## config.mk

```make
export PLATFORM = ihp-sg13g2
export DESIGN_NAME = gb_host_bridge_flat
export DESIGN_NICKNAME = d
export VERILOG_FILES = /design/src/rtl/gb_host_bridge_if.sv /design/src/rtl/gb_host_bridge.sv /design/src/flat_wrapper.sv
export SDC_FILE = /design/constraint.sdc
export NUM_CORES = 1
export LEC_CHECK = 0
export BUFFER_PORTS_ARGS = -buffer_cell sg13g2_buf_2
export CORE_UTILIZATION = 43
export DETAILED_ROUTE_END_ITERATION = 6
export PLACE_DENSITY = 0.77
export SLEW_MARGIN = 20
export SYNTH_ARGS = -nofsm -noshare
export SYNTH_HDL_FRONTEND = slang
export SYNTH_SLANG_ARGS = --single-unit
```

## constraint.sdc

```tcl
create_clock -name gb_clk -period 1.2 [get_ports gb_clk]
set_clock_uncertainty 0.2 [all_clocks]
set_input_delay 0.12 -clock gb_clk [delete_from_list [all_inputs] [get_ports gb_clk]]
set_output_delay 0.12 -clock gb_clk [all_outputs]
set_load 0.02 [all_outputs]
```

## src/rtl/gb_host_bridge_if.sv

```systemverilog
// Signal bundle between a host command link, the host bridge and the ghostbus.
// The bridge uses the master modport (it masters the ghostbus and serves the
// command/response streams); the host link plus fabric side uses slave.
interface gb_host_bridge_if #(
  parameter int GB_AW = 24,
  parameter int GB_DW = 32
);
  // Command stream from the host link
  logic             cmd_valid;
  logic             cmd_ready;
  logic             cmd_we;
  logic [GB_AW-1:0] cmd_addr;
  logic [GB_DW-1:0] cmd_wdata;
  // Read response stream back to the host link
  logic             rsp_valid;
  logic             rsp_ready;
  logic [GB_DW-1:0] rsp_data;
  // Ghostbus side
  logic [GB_AW-1:0] gb_addr;
  logic [GB_DW-1:0] gb_wdata;
  logic             gb_wen;
  logic             gb_rstb;
  logic [GB_DW-1:0] gb_rdata;

  modport master (
    input  cmd_valid, cmd_we, cmd_addr, cmd_wdata, rsp_ready, gb_rdata,
    output cmd_ready, rsp_valid, rsp_data, gb_addr, gb_wdata, gb_wen, gb_rstb
  );

  modport slave (
    output cmd_valid, cmd_we, cmd_addr, cmd_wdata, rsp_ready, gb_rdata,
    input  cmd_ready, rsp_valid, rsp_data, gb_addr, gb_wdata, gb_wen, gb_rstb
  );
endinterface

```

## src/rtl/gb_host_bridge.sv

```systemverilog
// Host-side bus master for the ghostbus fabric. Turns a command stream into
// single-cycle write/read strobes and returns read data, captured a fixed
// RD_DELAY cycles after the read strobe, on a response stream.
//
// Handshake rule for both streams: a transfer happens at a rising edge of
// gb_clk where valid and ready are both high. A producer keeps its payload
// stable while valid is high and not yet taken; ready never depends on valid.
// cmd_ready is high only in IDLE and WR, so a single read is outstanding at
// a time and no command is taken from the read strobe until the response
// has been consumed.
module gb_host_bridge #(
  parameter int GB_AW    = 24,
  parameter int GB_DW    = 32,
  parameter int RD_DELAY = 1    // 1..15 cycles from strobe to rdata-valid
) (
  input  logic              gb_clk,
  input  logic              gb_rst_n,
  gb_host_bridge_if.master  bus,
  output logic [2:0]        state_dbg
);

  typedef enum logic [2:0] {
    S_IDLE = 3'd0,
    S_WR   = 3'd1,
    S_RD   = 3'd2,
    S_WAIT = 3'd3,
    S_RESP = 3'd4
  } state_t;

  localparam logic [3:0] CNT_LOAD = 4'(RD_DELAY - 1);

  state_t           state, state_nxt;
  logic [3:0]       cnt_q, cnt_nxt;
  logic [GB_AW-1:0] addr_q, addr_nxt;
  logic [GB_DW-1:0] wdata_q, wdata_nxt;
  logic             wen_q, wen_nxt;
  logic             rstb_q, rstb_nxt;
  logic             rsp_valid_q, rsp_valid_nxt;
  logic [GB_DW-1:0] rsp_data_q, rsp_data_nxt;
  logic             cmd_ready_w;
  logic             accept;

  // Ready is a pure state decode, forced low while reset is held
  assign cmd_ready_w = gb_rst_n && ((state == S_IDLE) || (state == S_WR));
  assign accept      = bus.cmd_valid && cmd_ready_w;

  // Next-state and next-output decode
  always_comb begin
    state_nxt     = state;
    cnt_nxt       = cnt_q;
    addr_nxt      = addr_q;
    wdata_nxt     = wdata_q;
    wen_nxt       = 1'b0;
    rstb_nxt      = 1'b0;
    rsp_valid_nxt = rsp_valid_q;
    rsp_data_nxt  = rsp_data_q;
    case (state)
      S_IDLE, S_WR: begin
        if (accept) begin
          addr_nxt = bus.cmd_addr;
          if (bus.cmd_we) begin
            wdata_nxt = bus.cmd_wdata;
            wen_nxt   = 1'b1;
            state_nxt = S_WR;
          end else begin
            rstb_nxt  = 1'b1;
            state_nxt = S_RD;
          end
        end else begin
          state_nxt = S_IDLE;
        end
      end
      S_RD: begin
        cnt_nxt   = CNT_LOAD;
        state_nxt = S_WAIT;
      end
      S_WAIT: begin
        if (cnt_q == 4'd0) begin
          rsp_data_nxt  = bus.gb_rdata;
          rsp_valid_nxt = 1'b1;
          state_nxt     = S_RESP;
        end else begin
          cnt_nxt = cnt_q - 4'd1;
        end
      end
      S_RESP: begin
        if (bus.rsp_ready) begin
          rsp_valid_nxt = 1'b0;
          state_nxt     = S_IDLE;
        end
      end
      default: begin
        state_nxt     = S_IDLE;
        rsp_valid_nxt = 1'b0;
      end
    endcase
  end

  // State and registered outputs; reset drops any strobe or pending response
  always_ff @(posedge gb_clk or negedge gb_rst_n) begin
    if (!gb_rst_n) begin
      state       <= S_IDLE;
      cnt_q       <= 4'd0;
      addr_q      <= '0;
      wdata_q     <= '0;
      wen_q       <= 1'b0;
      rstb_q      <= 1'b0;
      rsp_valid_q <= 1'b0;
      rsp_data_q  <= '0;
    end else begin
      state       <= state_nxt;
      cnt_q       <= cnt_nxt;
      addr_q      <= addr_nxt;
      wdata_q     <= wdata_nxt;
      wen_q       <= wen_nxt;
      rstb_q      <= rstb_nxt;
      rsp_valid_q <= rsp_valid_nxt;
      rsp_data_q  <= rsp_data_nxt;
    end
  end

  assign bus.cmd_ready = cmd_ready_w;
  assign bus.gb_addr   = addr_q;
  assign bus.gb_wdata  = wdata_q;
  assign bus.gb_wen    = wen_q;
  assign bus.gb_rstb   = rstb_q;
  assign bus.rsp_valid = rsp_valid_q;
  assign bus.rsp_data  = rsp_data_q;
  assign state_dbg     = state;

endmodule

```

## src/flat_wrapper.sv

```systemverilog
// flat-port wrapper written by rule: the top's interface ports become plain ports
module gb_host_bridge_flat 
#(
  parameter int GB_AW    = 24,
  parameter int GB_DW    = 32,
  parameter int RD_DELAY = 1                                              
)
  (gb_clk, gb_rst_n, state_dbg, bus_cmd_valid, bus_cmd_we, bus_cmd_addr, bus_cmd_wdata, bus_rsp_ready, bus_gb_rdata, bus_cmd_ready, bus_rsp_valid, bus_rsp_data, bus_gb_addr, bus_gb_wdata, bus_gb_wen, bus_gb_rstb);
  gb_host_bridge_if #(.GB_AW(GB_AW), .GB_DW(GB_DW)) bus_i ();
  input  logic gb_clk;
  input  logic gb_rst_n;
  output logic [2:0] state_dbg;
  input wire logic [$bits(bus_i.cmd_valid)-1:0] bus_cmd_valid;
  input wire logic [$bits(bus_i.cmd_we)-1:0] bus_cmd_we;
  input wire logic [$bits(bus_i.cmd_addr)-1:0] bus_cmd_addr;
  input wire logic [$bits(bus_i.cmd_wdata)-1:0] bus_cmd_wdata;
  input wire logic [$bits(bus_i.rsp_ready)-1:0] bus_rsp_ready;
  input wire logic [$bits(bus_i.gb_rdata)-1:0] bus_gb_rdata;
  output wire logic [$bits(bus_i.cmd_ready)-1:0] bus_cmd_ready;
  output wire logic [$bits(bus_i.rsp_valid)-1:0] bus_rsp_valid;
  output wire logic [$bits(bus_i.rsp_data)-1:0] bus_rsp_data;
  output wire logic [$bits(bus_i.gb_addr)-1:0] bus_gb_addr;
  output wire logic [$bits(bus_i.gb_wdata)-1:0] bus_gb_wdata;
  output wire logic [$bits(bus_i.gb_wen)-1:0] bus_gb_wen;
  output wire logic [$bits(bus_i.gb_rstb)-1:0] bus_gb_rstb;
  assign bus_i.cmd_valid = bus_cmd_valid;
  assign bus_i.cmd_we = bus_cmd_we;
  assign bus_i.cmd_addr = bus_cmd_addr;
  assign bus_i.cmd_wdata = bus_cmd_wdata;
  assign bus_i.rsp_ready = bus_rsp_ready;
  assign bus_i.gb_rdata = bus_gb_rdata;
  assign bus_cmd_ready = bus_i.cmd_ready;
  assign bus_rsp_valid = bus_i.rsp_valid;
  assign bus_rsp_data = bus_i.rsp_data;
  assign bus_gb_addr = bus_i.gb_addr;
  assign bus_gb_wdata = bus_i.gb_wdata;
  assign bus_gb_wen = bus_i.gb_wen;
  assign bus_gb_rstb = bus_i.gb_rstb;
  gb_host_bridge #(.GB_AW(GB_AW), .GB_DW(GB_DW), .RD_DELAY(RD_DELAY)) u_core (.gb_clk(gb_clk), .gb_rst_n(gb_rst_n), .bus(bus_i), .state_dbg(state_dbg));
endmodule
```

# Word-level counts from Yosys, hierarchy flattened
# Cells that the tools add are included.
classes:
  addsub: 1
  n_eq_ne: 7
  muxes: 16
  bitwise: 1
  n_reduce_logical: 14
op_table:
  columns: ["operator", "n"]
  rows:
  - ["$pmux W3 S4", 1]
  - ["$mux W1", 8]
  - ["$pmux W4 S2", 1]
  - ["$reduce_and A2 Y1", 4]
  - ["$eq A3 B2 Y1 const B", 2]
  - ["$mux W3", 2]
  - ["$reduce_and A3 Y1", 2]
  - ["$logic_not A4 Y1", 1]
  - ["$mux W2", 2]
  - ["$mux W4", 1]
  - ["$ne A2 B2 Y1 const B", 2]
  - ["$sub A4 B1 Y4 const B", 1]
  - ["$eq A3 B1 Y1 const B", 1]
  - ["$eq A3 B3 Y1 const B", 1]
  - ["$logic_not A3 Y1", 1]
  - ["$pmux W1 S3", 1]
  - ["$reduce_or A3 Y1", 1]
  - ["$logic_and A1 B1 Y1", 2]
  - ["$ne A2 B1 Y1 const B", 1]
  - ["$reduce_bool A2 Y1", 1]
  - ["$reduce_or A2 Y1", 1]
  - ["$logic_or A1 B1 Y1", 1]
  - ["$not A1 Y1", 1]
totals:
  regBits: 98
  inputBits: 93

# Logic depth before layout (Yosys ltp)
# Gate-level depths: netlist (run 1).
logic_depth:
  word_depth: 6
  mapped_depth: 5
  ltp_nobuf: 3

# Worst setup path before layout (run 1)
# No wires, ideal clock.
synth_path:
  path_type: "register -> register"
  startpoint: "register u_core.state[0], in the netlist u_core.state_dbg[0]"
  endpoint: "register u_core.rsp_data_q[0], in the netlist u_core.bus.rsp_data[0]"
  t_arrival_ns: 0.926
  t_required_ns: 0.878
  setup_slack_ns: -0.048
  path_stages_with_launch: 6
  n_path_buf: 2
  synth_period_minus_slack_ns: 1.248
  cell_sequence: "dfrbpq_1 -> nand3b_1 -> nor4_2 -> buf_8 -> buf_16 -> mux2_1"
synth_via:
  elab_chain_cells: 2
synth_rtl:
  columns: ["item", "line", "rtl"]
  rows:
  - ["from (decl)", "gb_host_bridge.sv:32", "state_t state, state_nxt;"]
  - ["from (signal assigned)", "gb_host_bridge.sv:111", "state <= state_nxt;"]
  - ["$eq A3 B2 Y1", "gb_host_bridge.sv:57", "case (state)"]
  - ["$reduce_and A2 Y1 (no line)", null, null]
  - ["to (signal assigned)", "gb_host_bridge.sv:118", "rsp_data_q <= rsp_data_nxt;"]
  - ["to (decl)", "gb_host_bridge.sv:39", "logic [GB_DW-1:0] rsp_data_q, rsp_data_nxt;"]
# Every way passes these cells.
# A chain may end at the register's enable or synchronous reset.

# Worst setup path in the final report (run 1)
layout_path:
  startpoint: "register u_core.state[2], in the netlist u_core.state_dbg[2]"
  endpoint: "register u_core.rsp_data_q[31], in the netlist u_core.bus.rsp_data[31]"
# Same word-level chain as after synthesis.

==> flow_metrics.env, run 1 <==
export IMPL_die_w_um=163
export IMPL_finalSetupViolations=15
export IMPL_grt_pass1_wl_um=25900
export IMPL_cp_end_kind="flop"
export IMPL_start_util_pct=44.2
export IMPL_grt_max_degree=17
export IMPL_synth_area_um2=7010
export IMPL_core_region_area_um2=15900
export IMPL_nWellTaps=0
export IMPL_synth_fp_nets=326
export IMPL_layoutNonFillerInstCount=592
export IMPL_fmax_ghz=0.825
export IMPL_drt_initial_drc_count=212
export IMPL_synth_cells=233
export IMPL_die_area_um2=26500
export IMPL_num_fill_cells=604
export IMPL_dr_pass1_iters=4
export IMPL_dp_cells=457
export IMPL_finalCritPeriodShare_pct=101
export IMPL_powerDensity_nw_per_um2=1150
export IMPL_ant_nets=0
export IMPL_drt_wl_total_um=17800
export IMPL_drc=0
export IMPL_layout_drive_gt1_share_pct=40.5
export IMPL_crit_type="reg -> reg"
export IMPL_htree_num_levels=4
export IMPL_path_max_fanout=8
export IMPL_gp_congestion=0.588
export IMPL_ys_seq_elements=98
export IMPL_die_h_um=163
export IMPL_timing_final_ws_setup_ns=-0.0118
export IMPL_antenna_found_initial=0
export IMPL_hold_path_class="in -> async"
export IMPL_yosys_cell_types_count=26
export IMPL_via_count=3112
export IMPL_critPathRequiredTime_ns=1.22
export IMPL_seq_area_frac_synth_pct=68.5
export IMPL_portBuffers=187
export IMPL_ir_drop_mv=13.2
export IMPL_root_buffer="buf_4"
export IMPL_area_growth_pct=61.2
export IMPL_clkTransAtPathRegs_ns=0.04
export IMPL_grt_use_total_pct=9.00
export IMPL_rsz0062_at_grt="yes"
export IMPL_finalHoldViolCount=0
export IMPL_max_slew_margin_pct=90.8
export IMPL_preCtsSetupSlack_ns=-0.249
export IMPL_timing_rr_start="u_core.state_dbg[2]"
export IMPL_violations="fanout limit, setup timing"
export IMPL_viasPerCell=5.26
export IMPL_dp_hpwl_um=12100
export IMPL_cts_buffers_inserted=17
export IMPL_overflow=0
export IMPL_yosysWarnings=1
export IMPL_drv_fanout=1
export IMPL_drv_cap=0
export IMPL_avgSynthCellArea_um2=30.1
export IMPL_startpoint_type="flop"
export IMPL_p_leak_nw=418
export IMPL_worst_slew_pin_transition_ns=0.230
export IMPL_antenna_cells=0
export IMPL_cts_tree="done"
export IMPL_worst_r2r_cell_count=5
export IMPL_clock_path_buffers=2
export IMPL_arrival_ns=1.23
export IMPL_regToRegSetupSlack_ns=-0.01
export IMPL_synth_ff_type="dfrbpq_1"
export IMPL_status="finished with violations"
export IMPL_routedWlPerCell_um=30.0
export IMPL_clk_latency_ns=0.33
export IMPL_reg2reg_to="u_core.bus.rsp_data[31]"
export IMPL_num_nets_final=673
export IMPL_cts_sink_count=98
export IMPL_io_pin_count=188
export IMPL_power_mw=13.0
export IMPL_rows=33
export IMPL_finalCriticalPeriod_ns=1.21
export IMPL_grt_pass1_vias=3339
export IMPL_maxSlewViolCount=0
==> cell usage in the layout (no fill, tap or decap), types with 3 or more instances in the layout <==
| cell | instances |
|---|---|
| buf_2 | 192 |
| dfrbpq_1 | 95 |
| dlygate4sd3_1 | 93 |
| mux2_1 | 85 |
| buf_1 | 34 |
| buf_8 | 30 |
| inv_1 | 17 |
| o21ai_1 | 4 |
| mux2_2 | 4 |
| buf_16 | 4 |
| nand2b_1 | 3 |
| a21o_1 | 3 |
| nand2_1 | 3 |
| buf_4 | 3 |
| dfrbpq_2 | 3 |
==> worst max path at each step <==
stage                        startpoint                 endpoint  slack (ns)  cells after the start
floorplan           u_core.state_dbg[2]   u_core.bus.rsp_data[0]       0.003                      5
global placement    u_core.state_dbg[2]  u_core.bus.rsp_data[10]        0.03                      5
detailed placement  u_core.state_dbg[1]    u_core.bus.gb_addr[1]       -0.25                      7
CTS                 u_core.state_dbg[2]  u_core.bus.rsp_data[26]       -0.03                      5
global route        u_core.state_dbg[2]            bus_cmd_ready       -0.07                      4
finish              u_core.state_dbg[2]  u_core.bus.rsp_data[31]       -0.01                      5
==> kinds of logic after synthesis <==
kind of cell,Yosys count,share of synthesized area [%]
compound gates,8,1.19
buf+inv,14,3.80
flops,98,68.5
mux,89,23.1
simple gates,24,3.42
==> worst max-delay path: stages, from the launching register on <==
cell      delay (ns)
dfrbpq_2        0.19
nand3b_1        0.14
nor4_2          0.16
buf_8           0.14
buf_4           0.11
mux2_1          0.15
==> metrics by stage <==
| stage | setup TNS [ns] | area [um2] | hold slack [ns] | utilization [%] |
|---|---|---|---|---|
| floorplan | 0 | 7020 | -0.0241 | - |
| global placement | 0 | 8960 | 0.0625 | 56.5 |
| detailed placement | -2.51 | 8970 | 0.0706 | 56.5 |
| CTS | -0.419 | 11100 | 0.0218 | 69.7 |
| global route | -2.46 | 11300 | 0.0276 | 71.2 |
| finish | -0.0955 | 11300 | 0.0248 | 71.2 |
==> cell usage after synthesis (2+ instances only) <==
library cell / count / share of area, %
nand2b_1: 3 / 0.39
mux2_2: 4 / 1.1
and2_1: 2 / 0.26
mux2_1: 85 / 22
buf_2: 2 / 0.26
a21o_1: 3 / 0.54
nor2b_1: 2 / 0.26
dfrbpq_1: 98 / 68
nand4_1: 2 / 0.31
inv_1: 3 / 0.23
buf_16: 3 / 1.9
nand2_1: 3 / 0.31
nor2_1: 2 / 0.21
buf_4: 5 / 1.0
o21ai_1: 4 / 0.52
nor3_1: 2 / 0.26
==> sequential cells by signal, indices dropped and copies added (netlist names) <==
| name | count |
|---|---|
| u_core.bus.gb_wdata | 32 |
| u_core.bus.rsp_data | 32 |
| u_core.bus.gb_addr | 24 |
| u_core.cnt_q | 4 |
| u_core.state_dbg | 3 |
| u_core.bus.gb_rstb | 1 |
| u_core.bus.gb_wen | 1 |
| u_core.bus.rsp_valid | 1 |
==> metal layers <==
layer | vias up | part of all wire, % | global-route usage, % | routed length, um
Metal1 | 1620 | - | - | -
Metal5 | - | 0 | 0 | 0
Metal3 | 56 | 39 | 12.6 | 6850
Metal2 | 1436 | 60 | 24.8 | 10600
Metal4 | 0 | 1.5 | 0 | 265
==> area by class of cell <==
class	instances	area, um2	share of cell area (%)
flip-flops and latches	98	4810	42.5
repair buffers	339	4050	35.8
multi-input cells	121	1960	17.4
clock buffers	17	392	3.47
clock inverters	14	76.2	0.674
inverters	3	16.3	0.144
==> report_power, final <==
| part | internal [mW] | switching (mW) | total [mW] |
|---|---|---|---|
| clock | 1.04 | 0.825 | 1.87 |
| combinational | 2.16 | 1.90 | 4.06 |
| sequential | 6.50 | 0.542 | 7.04 |
==> repair_timing <==
action                                 CTS  global route
setup endpoints to repair               48            69
setup buffers                            9             6
resized for setup                       11            20
endpoints found under the hold margin   96             0
hold buffers                            93             0
pin swaps                                4             4
(Power assumes the default switching activity.)
==> inputs of run 2 (changes only) <==
--- a/config.mk
+++ b/config.mk
@@ -9,6 +9,7 @@
 export CORE_UTILIZATION = 43
 export DETAILED_ROUTE_END_ITERATION = 6
 export PLACE_DENSITY = 0.77
+export RECOVER_POWER = 25
 export SLEW_MARGIN = 20
 export SYNTH_ARGS = -nofsm -noshare
 export SYNTH_HDL_FRONTEND = slang
==> run 2 against run 1 <==
- the flow still finishes with violations (fanout limit, setup timing)
- register-to-register slack is essentially flat
- sequential share of layout area about the same
- worst setup slack about the same
- combinational power is essentially flat
==> flow_metrics.env, run 2 (synthesis results as in run 1) <==
export IMPL_p_sw_mw=3.27
export IMPL_path_max_fanout=8
export IMPL_power_frac_comb_pct=31.3
export IMPL_final_cell_mix="buf_2, dfrbpq_1, dlygate4sd3_1"
export IMPL_root_buffer="buf_4"
export IMPL_io_pin_count=188
export IMPL_layout_drive_gt1_share_pct=39.9
export IMPL_preCtsSetupSlack_ns=-0.249
export IMPL_clk_latency_ns=0.33
export IMPL_startpoint="u_core.state_dbg[2]"
export IMPL_htree_num_levels=4
export IMPL_cp_slowest_cell="dfrbpq_2"
export IMPL_cts_buffers_inserted=17
export IMPL_wl_metal2_um=10700
export IMPL_arrival_ns=1.23
export IMPL_die_area_um2=26500
export IMPL_antenna_cells=0
export IMPL_grt_max_degree=17
export IMPL_finalCritPeriodShare_pct=101
export IMPL_fmax_ghz=0.825
export IMPL_routedWlPerCell_um=30.0
export IMPL_drc=0
export IMPL_crit_chain="nand3b_1 > nor4_2 > buf_8 > buf_4 > mux2_1"
export IMPL_worst_slew_pin_transition_ns=0.230
export IMPL_num_nets_final=673
export IMPL_nWellTaps=0
export IMPL_fin_util_pct=71.2
export IMPL_drt_initial_drc_count=177
export IMPL_portBuffers=187
export IMPL_antenna_found_initial=0
export IMPL_status="finished with violations"
export IMPL_finalCriticalPeriod_ns=1.21
export IMPL_multi_input_area_um2=1960
export IMPL_critPathRequiredTime_ns=1.22
export IMPL_endpoint="u_core.bus.rsp_data[31]"
export IMPL_rows=33
export IMPL_drt_wl_total_um=17700
export IMPL_worst_r2r_cell_count=5
export IMPL_final_common_cell="buf_2"
export IMPL_cp_end_kind="flop"
export IMPL_dr_pass1_iters=4
export IMPL_overflow=0
export IMPL_reg2reg_to="u_core.bus.rsp_data[31]"
export IMPL_gp_congestion=0.588
export IMPL_clkPwrFrac_pct=14.4
export IMPL_regArea_um2=4810
export IMPL_rsz0062_at_grt="yes"
export IMPL_ant_nets=0
export IMPL_core_region_area_um2=15900
export IMPL_via_count=3119
export IMPL_regToRegSetupSlack_ns=-0.01
export IMPL_violations="fanout limit, setup timing"
export IMPL_power_mw=13.0
export IMPL_powerDensity_nw_per_um2=1150
export IMPL_area_growth_pct=61.1
export IMPL_hold_path_class="in -> async"
export IMPL_p_int_mw=9.71
export IMPL_timing_rr_start="u_core.state_dbg[2]"
export IMPL_metal3WireLength_um=6870
export IMPL_clock_path_buffers=2
export IMPL_whs_ns=0.0963
export IMPL_max_stage_delay_ns=0.19
export IMPL_p_leak_nw=417
export IMPL_viasPerCell=5.27
export IMPL_metal4_length_um=203
export IMPL_cts_sink_count=98
export IMPL_die_w_um=163
export IMPL_drv_fanout=1
export IMPL_start_util_pct=44.2
export IMPL_grt_pass1_wl_um=25900
export IMPL_finalSetupViolations=14
export IMPL_clkTransAtPathRegs_ns=0.04
export IMPL_grt_use_total_pct=9.00
export IMPL_cts_tree="done"
export IMPL_num_fill_cells=607
export IMPL_ir_drop_mv=13.2
export IMPL_startpoint_type="flop"
export IMPL_dp_hpwl_um=12100
export IMPL_finalHoldViolCount=0
export IMPL_max_slew_margin_pct=90.8
export IMPL_drv_cap=0
export IMPL_grt_pass1_vias=3339
export IMPL_swShare_pct=25.2
export IMPL_p_seq_share_pct=54.3
export IMPL_maxSlewViolCount=0
export IMPL_timing_final_ws_setup_ns=-0.0118
export IMPL_die_h_um=163
export IMPL_crit_type="reg -> reg"
==> run 2: cell count changes in the layout (fill, tap and decap cells not counted) <==
cell   change
buf_1      +4
buf_2      -4
==> run 2: routing by layer <==
layer   up-vias  track usage [%]  part of all wire (%)
Metal2     1453             24.8                    60
Metal3       44             12.6                    39
Metal4        0                0                   1.1
Metal1     1622                -                     -
Metal5        -                0                     0
==> run 2: critical path: cells and delay by family, from the launching register on <==
kind	cells	cell delay, ns
buffers and inverters	2	0.25
flip-flops	1	0.19
multiplexers	1	0.15
AND/OR/NAND/NOR	2	0.30
==> run 2: per-stage QoR <==
step	cell area [um2]	std cells	TNS [ns]
final	11300	592	-0.0940
after global routing	11300	592	-2.57
after CTS	11100	589	-0.419
after detailed placement	8970	457	-2.51
after global placement	8960	456	0
after floorplan	7020	233	0
==> run 2: timing repair <==
action / CTS / global route
pin swaps: 4 / 4
setup endpoints to repair: 48 / 69
resized for setup: 11 / 20
setup buffers: 9 / 6
hold buffers: 93 / 0
hold endpoints to repair: 96 / 0
==> run 2: how the worst min path moves through the flow <==
stage	startpoint	endpoint	slack [ns]
4_1_cts	gb_rst_n	u_core.bus.gb_addr[5]	0.02
3_3_place_gp	bus_cmd_we	u_core.bus.gb_rstb	0.06
2_1_floorplan	bus_cmd_we	u_core.bus.gb_rstb	-0.02
3_5_place_dp	bus_cmd_we	u_core.bus.gb_rstb	0.07
5_1_grt	bus_cmd_we	u_core.bus.gb_rstb	0.09
6_report	gb_rst_n	u_core.bus.gb_addr[5]	0.1
==> run 2: final cells by class <==
cell class | instances | area share (%)
clock buffer | 17 | 3.47
timing repair buffer | 339 | 35.8
inverter | 3 | 0.145
sequential | 98 | 42.6
multi-input combinational | 121 | 17.4
clock inverter | 14 | 0.675
==> run 2: power by group through the flow <==
stage	logic, mW	registers [mW]	clock network, mW
finish	4.06	7.04	1.87
global route	4.31	7.18	2.04
CTS	3.93	7.04	1.90
detailed placement	3.71	7.05	0
global placement	3.64	7.03	0
floorplan	1.20	7.84	0
